`src/rtl/axicb_slv_wr_order.sv`:
```
// Write-data ordering stage for one crossbar slave port: queues AW grant order and routes W bursts in that order.
// Optional same-cycle AW->W bypass on an empty queue: define AXICB_WR_ORDER_BYPASS_EN.
module axicb_slv_wr_order #(
  parameter int MST_NB      = 4,
  parameter int WCH_W       = 8,
  parameter int OSTDREQ_NUM = 4,
  parameter int MST_IDX_W   = 2
) (
  input  logic                    aclk,
  input  logic                    aresetn,
  input  logic                    srst,
  input  logic [MST_NB-1:0]       aw_grant,
  input  logic                    aw_en,
  output logic                    aw_allow,
  input  logic [MST_NB-1:0]       i_wvalid,
  output logic [MST_NB-1:0]       i_wready,
  input  logic [MST_NB-1:0]       i_wlast,
  input  logic [MST_NB*WCH_W-1:0] i_wch,
  output logic                    o_wvalid,
  input  logic                    o_wready,
  output logic                    o_wlast,
  output logic [WCH_W-1:0]        o_wch,
  output logic [$clog2(OSTDREQ_NUM):0] pending
);

  localparam int PTR_W = $clog2(OSTDREQ_NUM);
  localparam int CNT_W = PTR_W + 1;

  logic [MST_IDX_W-1:0] order_mem [OSTDREQ_NUM];
  logic [PTR_W-1:0]     wr_ptr_reg;
  logic [PTR_W-1:0]     rd_ptr_reg;
  logic [CNT_W-1:0]     count_reg;
  logic [CNT_W-1:0]     count_next;

  logic [MST_IDX_W-1:0] grant_idx;
  logic                 grant_any;
  logic                 queue_full;
  logic                 push;
  logic                 pop;
  logic                 head_valid;
  logic [MST_IDX_W-1:0] head_idx;
  logic [MST_NB-1:0]    head_oh;

  // Lowest set bit wins when the grant is not one-hot.
  always_comb begin
    grant_idx = '0;
    for (int k = MST_NB - 1; k >= 0; k--) begin
      if (aw_grant[k]) grant_idx = MST_IDX_W'(k);
    end
  end

  assign grant_any  = |aw_grant;
  assign queue_full = (count_reg == CNT_W'(OSTDREQ_NUM));
  assign aw_allow   = !queue_full;
  assign push       = aw_en && grant_any && !queue_full;
  assign pop        = o_wvalid && o_wready && o_wlast;
  assign count_next = count_reg + CNT_W'(push) - CNT_W'(pop);
  assign pending    = count_reg;

  always_comb begin
    head_valid = (count_reg != '0);
    head_idx   = order_mem[rd_ptr_reg];
`ifdef AXICB_WR_ORDER_BYPASS_EN
    // Empty queue: steer W straight from the grant being accepted this cycle.
    if (count_reg == '0 && aw_en && grant_any) begin
      head_valid = 1'b1;
      head_idx   = grant_idx;
    end
`endif
  end

  generate
    for (genvar gi = 0; gi < MST_NB; gi++) begin : g_sel
      assign head_oh[gi]  = head_valid && (head_idx == MST_IDX_W'(gi));
      assign i_wready[gi] = head_oh[gi] & o_wready;
    end
  endgenerate

  always_comb begin
    o_wvalid = 1'b0;
    o_wlast  = 1'b0;
    o_wch    = '0;
    for (int k = 0; k < MST_NB; k++) begin
      if (head_oh[k]) begin
        o_wvalid = i_wvalid[k];
        o_wlast  = i_wlast[k];
        o_wch    = i_wch[k*WCH_W +: WCH_W];
      end
    end
  end

  always_ff @(posedge aclk or negedge aresetn) begin
    if (!aresetn) begin
      wr_ptr_reg <= '0;
      rd_ptr_reg <= '0;
      count_reg  <= '0;
    end else if (srst) begin
      wr_ptr_reg <= '0;
      rd_ptr_reg <= '0;
      count_reg  <= '0;
    end else begin
      if (push) wr_ptr_reg <= wr_ptr_reg + 1'b1;
      if (pop)  rd_ptr_reg <= rd_ptr_reg + 1'b1;
      count_reg <= count_next;
    end
  end

  // Entries need no reset: only slots covered by count are ever read as head.
  always_ff @(posedge aclk) begin
    if (push) order_mem[wr_ptr_reg] <= grant_idx;
  end

endmodule

```
`config.mk`:
```
export PLATFORM = asap7
export DESIGN_NAME = axicb_slv_wr_order
export DESIGN_NICKNAME = d
export VERILOG_FILES = /design/src/rtl/axicb_slv_wr_order.sv
export SDC_FILE = /design/constraint.sdc
export NUM_CORES = 1
export LEC_CHECK = 0
export ABC_AREA = 1
export BUFFER_PORTS_ARGS = -buffer_cell BUFx4_ASAP7_75t_R
export CAP_MARGIN = 20
export CORE_AREA = 1.5 1.5 8.2 8.4
export CORNER = BC
export DETAILED_ROUTE_END_ITERATION = 8
export DIE_AREA = 0 0 9.7 9.9
export GPL_TIMING_DRIVEN = 0
export HOLD_SLACK_MARGIN = 2.0
export PLACE_DENSITY = 0.8
export SETUP_SLACK_MARGIN = 50.0
export SLEW_MARGIN = 20
export SYNTH_ARGS = -nofsm -noshare
export SYNTH_HDL_FRONTEND = slang
export SYNTH_SLANG_ARGS = --single-unit
```
`constraint.sdc`:
```
# times in ps, capacitances in fF
create_clock -name aclk -period 810 [get_ports aclk]
set_clock_uncertainty 15 [all_clocks]
set_input_delay 81 -clock aclk [delete_from_list [all_inputs] [get_ports aclk]]
set_output_delay 81 -clock aclk [all_outputs]
set_load 2 [all_outputs]
```
Word-level counts from Yosys, hierarchy flattened
Memories as Yosys holds them, arrays and structs flattened.
Index checks and enable logic that the tools add are counted.
W data, S select, Z words.
Cells by class
  $add $sub $neg: 4
  eq/ne operators: 4
  mux-type cells: 23
  bitwise gates (word level): 4
  reduce and logical (&&, ||, !) cells: 14
Operator list (number)
  $mux W8: 4
  $mux W2: 8
  $mux W1: 10
  $logic_and A1 B1 Y1: 8
  $add A2 B1 Y2 const B: 2
  $and A1 B1 Y1: 4
  $eq A2 B2 Y1 const B: 2
  $reduce_bool A2 Y1: 2
  $reduce_or A4 Y1: 1
  $add A3 B1 Y3: 1
  $eq A3 B3 Y1 const B: 1
  $mux W3: 1
  $reduce_bool A3 Y1: 1
  $sub A3 B1 Y3: 1
  $eq A2 B1 Y1 const B: 1
  $logic_not A2 Y1: 1
  $logic_not A1 Y1: 1
Storage, ports and cells
  flip-flop bits (word level): 7
  RAM bits: 8
  input bits: 49
  output and inout port bits: 18
  word-level logic and storage cells: 53
  memories: 1
Memory list
  order_mem: words 4, width 2, read ports 1, clocked after memory_dff 0, wr ports 1, RTL line 29  | logic [MST_IDX_W-1:0] order_mem [OSTDREQ_NUM];

Longest topological paths before layout
Gate-level depths: netlist (run 1).
An unclocked memory read counts as a cell.
  word-level depth: 11
  depth in mapped cells: 17
  gate-level depth less buffers: 16

Least setup slack after synthesis (run 1)
OpenSTA, ideal clock, no wires.
  path type: register -> register
  start: reg rd_ptr_reg[0]
  end: reg count_reg[2], in the netlist pending[2]
  setup time: 14.9 ps
  arrival time: 274.2 ps
  data required time: 780.1 ps
  setup slack: 505.9 ps
  stages on the path, launching flop included: 17
  path buffers: 2
  period minus slack after synthesis: 304.1 ps
  cell sequence: DFFASRHQNx1 > BUFx12f > INVx11 > NOR2x2 > NOR2x2 > AOI21x1 > NOR2x2 > BUFx6f > NAND2x2 > NAND2x1 > OAI21x1 > NOR3x1 > OAI21x1 > INVx1 > FAx1 > XOR2x2 > NOR2x1
On the way
  longest elaborated chain between the ends: 11
  elaborated cells on any way between the ends: 21
  classes of those cells: 1 x add/sub; 3 x eq/ne; 9 x mux; 7 x reduce/logical; 1 x memory
RTL lines
  start: declaration: RTL line 31  | logic [PTR_W-1:0] rd_ptr_reg;
  start signal: assignment: RTL line 103  | if (pop) rd_ptr_reg <= rd_ptr_reg + 1'b1;
  $mem_v2 Z4 W2 *
  $logic_not A2 Y1: RTL line 74  | assign head_oh[gi] = head_valid && (head_idx == MST_IDX_W'(gi));
  $logic_and A1 B1 Y1: RTL line 74
  $mux W1 (4 in series): RTL line 84  | if (head_oh[k]) begin
  $logic_and A1 B1 Y1: RTL line 56  | assign pop = o_wvalid && o_wready && o_wlast;
  $logic_and A1 B1 Y1 *: RTL line 56
  $sub A3 B1 Y3 *: RTL line 57  | assign count_next = count_reg + CNT_W'(push) - CNT_W'(pop);
  $mux W3 *: RTL line 97  | end else if (srst) begin
  end signal: assignment: RTL line 104  | count_reg <= count_next;
  end: declaration: RTL line 32  | logic [CNT_W-1:0] count_reg;
Mark *: on every way between the ends. The rest lies on a longest branch, timed or not.
A chain may end at the register's enable or synchronous reset.

Worst setup path after layout (run 1)
  start: reg rd_ptr_reg[0]
  end: out o_wch[0]
On the way
  longest elaborated chain between the ends: 7
  elaborated cells on any way between the ends: 13
  classes of those cells: 3 x eq/ne; 4 x mux; 5 x reduce/logical; 1 x memory
RTL lines
  $mem_v2 Z4 W2 *
  $logic_not A2 Y1: RTL line 74
  $logic_and A1 B1 Y1: RTL line 74
  $mux W8 (3 in series): RTL line 84
  $mux W8 *: RTL line 84
  end: declaration: RTL line 22  | output logic [WCH_W-1:0] o_wch,
Marked as above.

==> results of run 1 <==
[cell usage in the layout, fill, tap and decap left out]
| master | Yosys | routed |
|---|---|---|
| FAx1 | 1 | 1 |
| OR4x1 | 1 | 1 |
| AOI21x1 | 10 | 10 |
| NAND3x1 | 3 | 3 |
| BUFx12f | 1 | 1 |
| DFFASRHQNx1 | 7 | 7 |
| OA211x2 | 1 | 1 |
| AND3x2 | 1 | 1 |
| NOR2x2 | 6 | 6 |
| NOR3x1 | 7 | 7 |
| XOR2x1 | 1 | 1 |
| AO221x1 | 8 | 8 |
| DFFHQNx1 | 8 | 8 |
| AND3x1 | 10 | 10 |
| TIEHIx1 | 1 | 7 |
| AND2x2 | 3 | 3 |
| INVx1 | 25 | 25 |
| BUFx2 | 4 | 7 |
| XOR2x2 | 1 | 1 |
| OR2x6 | 1 | 1 |
| NOR2x1 | 23 | 23 |
| AO21x1 | 8 | 8 |
| INVx11 | 1 | 1 |
| OA21x2 | 5 | 5 |
| BUFx6f | 2 | 2 |
| NAND2x1 | 17 | 17 |
| INVx2 | 2 | 2 |
| AO32x1 | 8 | 8 |
| XNOR2x2 | 1 | 1 |
| OAI21x1 | 8 | 8 |
| BUFx4 | 0 | 66 |
| NAND2x2 | 4 | 4 |
[layout make-up]
| type | count | area [µm²] | area share |
|---|---|---|---|
| Buffer | 7 | 0.8456 | 0.02795 |
| Clock buffer | 4 | 0.3208 | 0.01060 |
| Inverter | 28 | 1.400 | 0.04627 |
| Multi-Input combinational cell | 128 | 14.30 | 0.4728 |
| Sequential cell | 15 | 4.986 | 0.1648 |
| Tap cell | 50 | 1.458 | 0.04819 |
| Tie cell | 7 | 0.3062 | 0.01012 |
| Timing Repair Buffer | 65 | 6.634 | 0.2193 |
[critical path: stages, from the launching register on]
cell and delay (ps):
DFFASRHQNx1 49, BUFx12f 19, INVx11 8, NOR2x2 9, NOR2x2 10, AOI21x1 35
NOR2x2 20, BUFx6f 19, AO32x1 22, AO221x1 22, BUFx4 20
[where the power goes]
group          internal [mW]  switching [mW]  total (mW)
combinational         0.0771          0.0753       0.152
clock                0.00791         0.00867      0.0166
sequential            0.0401          0.0114      0.0515
total                  0.125          0.0954       0.220
[worst min path at each step]
stage	from	cells past startpoint	end	slack, ps
2_1_floorplan	order_mem[3][1]	2	order_mem[3][1]	33
3_3_place_gp	order_mem[2][1]	2	order_mem[2][1]	36
3_5_place_dp	order_mem[3][1]	2	order_mem[3][1]	36
4_1_cts	aresetn	1	wr_ptr_reg[1]	30
5_1_grt	aresetn	1	wr_ptr_reg[1]	29
6_report	aresetn	1	wr_ptr_reg[1]	31
[stage by stage]
stage	setup slack [ps]	cell area, µm²	hold WS [ps]
2_1_floorplan	505.9	21.84	33.09
3_3_place_gp	480.2	29.93	36.30
3_5_place_dp	480.0	29.93	35.68
4_1_cts	443.1	30.25	30.39
5_1_grt	429.9	30.25	28.57
6_report	441.9	30.25	30.58
[routing by layer]
metal / global-route usage / vias to the layer above / share of wire
M7: 0 / - / 0
M6: 0 / 0 / 0
M5: 0.01998 / 0 / 0.050
M4: 0.02177 / 39 / 0.083
M3: 0.1267 / 116 / 0.46
M2: 0.1421 / 972 / 0.40
M1: - / 743 / -
[cell families (layout without fill, tap and decap cells)]
kind of cell | Yosys count | in the layout | share of synthesized area
AO/OA/AOI/OAI | 48 | 48 | 0.2561
XOR/XNOR | 3 | 3 | 0.02297
adder cells (fa/ha/maj) | 1 | 1 | 0.009459
buffers and inverters | 35 | 104 | 0.1041
flip-flops | 15 | 15 | 0.2311
other | 1 | 7 | 0.002027
AND/OR/NAND/NOR | 76 | 76 | 0.3743
==> impl_metrics.env, run 1 <==
export IMPL_status="finished, final reports clean"
export IMPL_worstRegToRegCells=16
export IMPL_drive_above_1_share=0.4016
export IMPL_clk_pin_slew_ps=19
export IMPL_netlist_area_um2=21.58
export IMPL_synthFlopType="DFFHQNx1"
export IMPL_vias_per_cell=6.151
export IMPL_yosys_warnings=1
export IMPL_synth_area_leaders="DFFASRHQNx1 12%, DFFHQNx1 11%, NOR2x1 9.3%, NAND2x1 6.9%, AO221x1 5.4%"
export IMPL_nNetsFinal=305
export IMPL_finalSetupViolCount=0
export IMPL_fin_cells=304
export IMPL_fillers=261
export IMPL_diodes=0
export IMPL_slew_headroom=0.7793
export IMPL_wl_m4_um=42
export IMPL_fp_row_count=25
export IMPL_initialDrtViolationCount=22
export IMPL_post_cts_setup_buffers=0
export IMPL_root_buffer="BUFx2"
export IMPL_rsz0062_at_grt="false"
export IMPL_synthMostInstantiatedCell="INVx1"
export IMPL_m2Wirelength_um=203
export IMPL_fin_util=0.6748
export IMPL_post_cts_resized=0
export IMPL_vias=1870
export IMPL_gp_congestion=0.5105
export IMPL_cp_max_fo=10
export IMPL_grt_use_total=0.06415
export IMPL_yosys_cell_types_count=31
export IMPL_synthCells=179
export IMPL_leakagePower_nw=18.69
export IMPL_largest_register_ffs=8
export IMPL_worstSetupPathType="reg -> out"
export IMPL_cts_tree="built"
export IMPL_r2r_setup_slack_ps=481
export IMPL_regMostFlops="order_mem"
export IMPL_grt_max_degree=11
export IMPL_postCtsHoldBufs=0
export IMPL_tightest_slew_ps=70.63
export IMPL_dp_cells=300
export IMPL_drv_slew=0
export IMPL_drc=0
export IMPL_async_flop_share=0.4667
export IMPL_start_util=0.4813
export IMPL_synth_seq_area_share=0.2311
export IMPL_clock_sinks=15
export IMPL_dpl_hpwl_um=443.2
export IMPL_wl_per_cell_um=1.661
export IMPL_endpoint="o_wch[0]"
export IMPL_grt_pass1_vias=1727
export IMPL_hold_viol_final=0
export IMPL_io_pins=67
export IMPL_required_ps=714
export IMPL_syn2layout_area_growth_pct=40.21
export IMPL_portBuffers=65
export IMPL_wl_um=505
export IMPL_synth_common_cells="25 x INVx1, 23 x NOR2x1, 17 x NAND2x1, 10 x AND3x1, 10 x AOI21x1"
export IMPL_cts_buffers=3
export IMPL_power_density_mw_per_mm2=7288
export IMPL_dr_pass1_iters=2
export IMPL_overflow=0
export IMPL_fin_crit_sh=0.4544
export IMPL_grt_pass1_wl_um=833
export IMPL_crit_reg2reg_launch="rd_ptr_reg[0]"
export IMPL_core_area_um2=44.83
export IMPL_critPathLaunch="rd_ptr_reg[0]"
export IMPL_die_x_um=9.700
export IMPL_die_area_um2=96.03
export IMPL_tns_ps=0
export IMPL_clock_latency_ps=31
export IMPL_hp_class="in -> async"
export IMPL_reg2reg_to="pending[2]"
export IMPL_finalCriticalPeriod_ps=368.1
export IMPL_syn_avg_cell_area_um2=0.1205
export IMPL_cts_htree_levels=1
export IMPL_wl_m3_um=233
export IMPL_yosysTopAreaCellShare=0.1230
export IMPL_drv_cap=0
export IMPL_ant_nets=0
export IMPL_crit_arrival_ps=272
export IMPL_cts_buffer_depth=2
export IMPL_cp_start_kind="flop"
export IMPL_synth_top_area_cell="DFFASRHQNx1"
export IMPL_worstSetupEndpointType="output pin"
export IMPL_clock_fmax_mhz=2717
export IMPL_ys_seq_elements=15
export IMPL_ir_drop_mv=1.355
export IMPL_chipHeight_um=9.900
export IMPL_power_uw=220.5
No activity file was read; power rests on OpenSTA's default activity.
==> run 2: changes to the inputs <==
==> constraint.sdc (replaced) <==
# times in ps, capacitances in fF
create_clock -name aclk -period 380 [get_ports aclk]
set_clock_uncertainty 15 [all_clocks]
set_input_delay 38 -clock aclk [delete_from_list [all_inputs] [get_ports aclk]]
set_output_delay 38 -clock aclk [all_outputs]
set_load 2 [all_outputs]
==> run 2 against run 1 <==
  * Die area stayed put
  * Sequential share of layout area is 0.32 points lower
  * Hold slack worse by 23 ps
  * Count of clock-buffer cells in the layout stayed put
  * Cell area is 2.0% higher
  * Critical path type is now reg -> reg
  * Largest cell class unchanged
  * Highest routed layer unchanged
==> impl_metrics.env, run 2 (same netlist as run 1, synthesis figures left out) <==
export IMPL_fin_crit_sh=0.8306
export IMPL_dpl_hpwl_um=443.2
export IMPL_whs_endpoint="pending[2]"
export IMPL_core_area_um2=44.83
export IMPL_portBuffers=65
export IMPL_tns_ps=0
export IMPL_drc=0
export IMPL_status="finished, final reports clean"
export IMPL_cts_htree_levels=1
export IMPL_fillers=259
export IMPL_die_area_um2=96.03
export IMPL_wl_m3_um=236
export IMPL_diodes=0
export IMPL_start_util=0.4813
export IMPL_grt_pass1_vias=1738
export IMPL_grt_max_degree=11
export IMPL_m2Wirelength_um=199
export IMPL_leakagePower_nw=19.20
export IMPL_holdCritStartpoint="srst"
export IMPL_worstRegToRegCells=15
export IMPL_worstSetupEndpointType="flop"
export IMPL_cts_buffers=3
export IMPL_cts_tree="built"
export IMPL_dr_pass1_iters=2
export IMPL_worstSetupPathType="reg -> reg"
export IMPL_power_uw=482.2
export IMPL_slew_headroom=0.8511
export IMPL_hp_class="in -> reg"
export IMPL_reg2reg_to="pending[2]"
export IMPL_overflow=0
export IMPL_holdPathStages=2
export IMPL_initialDrtViolationCount=28
export IMPL_clock_sinks=15
export IMPL_grt_use_total=0.06436
export IMPL_power_density_mw_per_mm2=15630
export IMPL_cts_buffer_depth=2
export IMPL_drv_slew=0
export IMPL_tightest_slew_ps=47.65
export IMPL_hold_viol_final=0
export IMPL_finalCriticalPeriod_ps=315.6
export IMPL_rsz0062_at_grt="false"
export IMPL_cp_max_fo=10
export IMPL_crit_arrival_ps=321
export IMPL_final_cell_mix="66 x BUFx4, 25 x INVx1, 23 x NOR2x1"
export IMPL_regMostFlops="order_mem"
export IMPL_ir_drop_mv=3.080
export IMPL_grt_pass1_wl_um=836
export IMPL_clock_latency_ps=31
export IMPL_cp_start_kind="flop"
export IMPL_required_ps=385
export IMPL_finalSetupViolCount=0
export IMPL_wl_per_cell_um=1.633
export IMPL_clk_pin_slew_ps=19
export IMPL_die_x_um=9.700
export IMPL_final_seq_area_um2=4.986
export IMPL_ant_nets=0
export IMPL_chipHeight_um=9.900
export IMPL_vias=1892
export IMPL_r2r_setup_slack_ps=64
export IMPL_crit_reg2reg_launch="rd_ptr_reg[0]"
export IMPL_io_pins=67
export IMPL_vias_per_cell=6.084
export IMPL_layout_commonest_cell="BUFx4"
export IMPL_root_buffer="BUFx2"
export IMPL_multi_input_comb_area_um2=14.30
export IMPL_clock_fmax_mhz=3168
export IMPL_wl_um=508
export IMPL_wl_m4_um=46
export IMPL_largest_register_ffs=8
export IMPL_drive_above_1_share=0.4176
export IMPL_syn2layout_area_growth_pct=42.98
export IMPL_fp_row_count=25
export IMPL_gp_congestion=0.5105
export IMPL_nNetsFinal=312
export IMPL_drv_cap=0
run 2: changes by cell type in the layout (fill, tap and decap cells not counted), sizes merged:
cell,previous run,this run
BUF,76,83
run 2: how the worst max path moves through the flow:
stage                        from          to  depth (start not counted)
detailed placement  rd_ptr_reg[0]  pending[2]                         16
floorplan           rd_ptr_reg[0]  pending[2]                         16
global placement    rd_ptr_reg[0]  pending[2]                         16
CTS                 rd_ptr_reg[0]  pending[2]                         16
finish              rd_ptr_reg[0]  pending[2]                         15
global route        rd_ptr_reg[0]  pending[2]                         15
run 2: layout make-up:
class | count | area share
Clock buffer | 4 | 0.01040
Buffer | 7 | 0.02788
Inverter | 28 | 0.04537
Multi-Input combinational cell | 128 | 0.4636
Timing Repair Buffer | 72 | 0.2339
Tap cell | 50 | 0.04726
Sequential cell | 15 | 0.1616
Tie cell | 7 | 0.009924
run 2: per-layer routing:
| metal | track usage | share of wire | vias to the layer above |
|---|---|---|---|
| M1 | - | - | 757 |
| M2 | 0.1429 | 0.39 | 972 |
| M3 | 0.1267 | 0.46 | 124 |
| M4 | 0.02219 | 0.091 | 39 |
| M5 | 0.01998 | 0.049 | 0 |
| M6 | 0 | 0 | 0 |
| M7 | 0 | 0 | - |
run 2: metrics by stage:
| step | setup slack [ps] | utilization | hold slack (ps) | cells | cell area (µm²) |
|---|---|---|---|---|---|
| finish | 64.39 | 0.6881 | 7.739 | 311 | 30.85 |
| global route | 50.51 | 0.6881 | 6.880 | 311 | 30.85 |
| floorplan | 75.86 | - | 6.097 | 185 | 21.84 |
| global placement | 56.42 | 0.6676 | 27.03 | 300 | 29.93 |
| detailed placement | 52.94 | 0.6676 | 27.39 | 300 | 29.93 |
| CTS | 51.32 | 0.6780 | 7.557 | 306 | 30.40 |
run 2: timing repair:
action,4_1_cts,5_1_grt
setup buffers,0,5
resized for setup,0,1
setup endpoints to repair,0,10
hold buffers,2,0
endpoints found under the hold margin,7,0
run 2: critical path, cell delays in order (launching register included):
cell and delay [ps]:
DFFASRHQNx1 49, BUFx12f 19, INVx11 9, OR2x6 20
NAND2x1 13, NAND2x2 16, BUFx3 23, NAND3x1 14
NAND2x1 9, OAI21x1 15, NOR3x1 19, OAI21x1 16
INVx1 11, FAx1 19, XOR2x2 25, NOR2x1 7
run 2: where the power goes:
group	leakage, nW	internal (mW)	switching, mW	total [mW]
registers	1.98	0.0854	0.0243	0.110
clock network	0.207	0.0169	0.0185	0.0354
logic	17.0	0.174	0.163	0.337
total	19.2	0.277	0.206	0.482
==> run 3: changes to the inputs <==
==> constraint.sdc (replaced) <==
# times in ps, capacitances in fF
create_clock -name aclk -period 295 [get_ports aclk]
set_clock_uncertainty 15 [all_clocks]
set_input_delay 29.5 -clock aclk [delete_from_list [all_inputs] [get_ports aclk]]
set_output_delay 29.5 -clock aclk [all_outputs]
set_load 2 [all_outputs]
==> run 3 against run 2 <==
  * The run now ends with negative setup slack unresolved
  * Global-route usage increased by 1.0 points
  * Die area did not move
  * First-iteration DRC count is 29% lower
  * Hold slack got worse by 4.3 ps
  * Power up 58%
  * Sequential cell count did not move
  * Non-clock buffer count up 27
  * Setup slack lost 73 ps
  * Highest routed layer unchanged
  * Core utilization increased by 9.5 points
  * Count of clock-buffer cells in the layout down 1
  * Fmax is 4.1% higher
  * Largest power group unchanged
  * Combinational power up 72%
==> impl_metrics.env, run 3 (same netlist as run 1, synthesis figures left out) <==
export IMPL_status="finished, violations left"
export IMPL_violations="negative setup slack"
export IMPL_overflow=0
export IMPL_wl_um=612
export IMPL_regMostFlops="order_mem"
export IMPL_cts_buffers=3
export IMPL_grt_pass1_wl_um=942
export IMPL_cts_tree="built"
export IMPL_grt_max_degree=11
export IMPL_cp_start_kind="flop"
export IMPL_clk_pin_slew_ps=22
export IMPL_fin_cells=340
export IMPL_clock_sinks=15
export IMPL_final_cell_mix="52 x BUFx4, 23 x INVx1, 22 x NOR2x1"
export IMPL_fp_row_count=25
export IMPL_cts_htree_levels=1
export IMPL_start_util=0.4813
export IMPL_power_uw=763.2
export IMPL_grt_pass1_vias=1891
export IMPL_ir_drop_mv=4.136
export IMPL_dpl_hpwl_um=452.9
export IMPL_cts_buffer_depth=2
export IMPL_fillers=228
export IMPL_diodes=0
export IMPL_portBuffers=65
export IMPL_clock_latency_ps=33
export IMPL_grt_use_total=0.07472
export IMPL_root_buffer="BUFx2"
export IMPL_leakagePower_nw=24.15
export IMPL_core_area_um2=44.83
export IMPL_drv_slew=0
export IMPL_ant_nets=0
export IMPL_cp_common_cell="NOR2x1"
export IMPL_chipHeight_um=9.900
export IMPL_syn2layout_area_growth_pct=62.71
export IMPL_tightest_slew_ps=43.68
export IMPL_clock_fmax_mhz=3297
export IMPL_p_switching_uw=319.1
export IMPL_placed_area_um2=29.90
export IMPL_drive_above_1_share=0.5034
export IMPL_cp_top_family="buffers and inverters"
export IMPL_setup_ws_ps=-8.297
export IMPL_critPathSlowestCell="DFFASRHQNx1"
export IMPL_fin_util=0.7831
export IMPL_finalSetupViolCount=10
export IMPL_fin_crit_sh=1.028
export IMPL_finalCriticalPeriod_ps=303.3
export IMPL_grtUsagem2=0.1432
export IMPL_crit_arrival_ps=310
export IMPL_crit_path_cell_trace="BUFx12 > INVx11 > NOR2x2 > NOR2x1 > OAI21x1 > BUFx6f > BUFx6f > NOR3x1 > NOR2x1 > AOI21x1 > AOI21x1 > OAI21x1 > INVx1 > FAx1 > XOR2x2 > NOR2x1"
export IMPL_rsz0062_at_grt="true"
export IMPL_power_density_mw_per_mm2=21740
export IMPL_cp_max_fo=8
export IMPL_wl_per_cell_um=1.800
export IMPL_drv_cap=0
export IMPL_power_frac_comb=0.759
export IMPL_hp_class="in -> async"
export IMPL_nNetsFinal=341
export IMPL_vias=2061
export IMPL_hold_slack_ps=3.428
export IMPL_drc=0
export IMPL_p_sw_frac=0.4181
export IMPL_slew_headroom=0.8635
export IMPL_die_area_um2=96.03
export IMPL_largest_register_ffs=8
export IMPL_seq_power_share=0.185
export IMPL_grt_busiest_layer="M3"
export IMPL_r2r_setup_slack_ps=-8
export IMPL_die_x_um=9.700
export IMPL_layout_commonest_cell="BUFx4"
export IMPL_worstSetupEndpointType="flop"
export IMPL_worstSetupPathType="reg -> reg"
export IMPL_slowest_delay_ps=48
export IMPL_io_pins=67
export IMPL_grt_m3_usage=0.1750
export IMPL_dr_pass1_iters=3
export IMPL_gp_congestion=0.5393
export IMPL_hold_viol_final=0
export IMPL_required_ps=302
export IMPL_stdcell_area_um2=35.11
export IMPL_vias_per_cell=6.062
export IMPL_initialDrtViolationCount=20
export IMPL_path_buf_inv=5
export IMPL_dp_cells=300
export IMPL_power_internal_uw=444.1
export IMPL_grt_use_m4=0.01972
export IMPL_power_frac_clock=0.056
## run 3: cell types whose count changed in the layout (fill, tap and decap cells not counted), moves of 2 or more
cell,before,now
INVx1,25,23
BUFx3,6,17
BUFx6f,2,18
NOR3x1,7,5
NAND2x2,4,7
NOR3x2,0,2
INVx2,2,4
BUFx4f,0,12
BUFx4,66,52
NAND2x1,17,14
NOR2x2,6,9
## run 3: worst paths after layout
path,depth (start not counted),to,start
max,16,pending[2],rd_ptr_reg[0]
min,3,pending[2],aresetn
max reg2reg,16,pending[2],rd_ptr_reg[0]
min reg2reg,2,order_mem[2][1],order_mem[2][1]
max in group asynchronous,3,rd_ptr_reg[1],aresetn
min in group aclk,4,wr_ptr_reg[0],srst
## run 3: power by group through the flow
stage / logic (mW) / registers, mW / clock network, mW
global placement: 0.420 / 0.144 / 0
floorplan: 0.308 / 0.140 / 0
global route: 0.598 / 0.143 / 0.0453
detailed placement: 0.422 / 0.144 / 0
finish: 0.579 / 0.141 / 0.0425
CTS: 0.526 / 0.141 / 0.0431
## run 3: routing by layer
metal	share of wire	routed length (µm)	vias up
M1	-	-	816
M2	0.34	209	1077
M3	0.54	332	124
M4	0.074	45	44
M5	0.041	25	0
M6	0	0	0
M7	0	0	-
## run 3: worst register-to-register path, delay by kind of cell (launching register included)
kind	cells	stage delay, ps
buffers and inverters	5	79
and+or+nand+nor	5	49
DFF	1	48
xor gates and xnor gates	1	24
AOI/OAI and AO/OA	4	58
adders and majority gates	1	19
## run 3: per-stage QoR
step,setup slack [ps],setup TNS [ps]
after floorplan,-5.266,-5.538
after global placement,-24.11,-44.30
after detailed placement,-28.02,-50.89
after CTS,-10.29,-36.13
after global routing,-18.45,-129.5
final,-8.297,-43.97
## run 3: timing repair
| action | in CTS | in global routing |
|---|---|---|
| pin swaps | 16 | 23 |
| hold buffers | 3 | 1 |
| setup buffers | 19 | 7 |
| gates resized for setup | 29 | 18 |
| gates cloned | 5 | 1 |
| setup endpoints to repair | 19 | 19 |
| hold endpoints to repair | 11 | 1 |
## run 3: cell type report
class,count,area [µm²],area share
buffer,7,0.9623,0.02741
tap,50,1.458,0.04153
multi-input combinational,130,15.15,0.4315
sequential,15,4.986,0.1420
clock buffer,3,0.2187,0.006229
inverter,28,1.429,0.04070
clock inverter,1,0.07290,0.002076
tie,7,0.3062,0.008721
timing repair buffer,99,10.53,0.2998
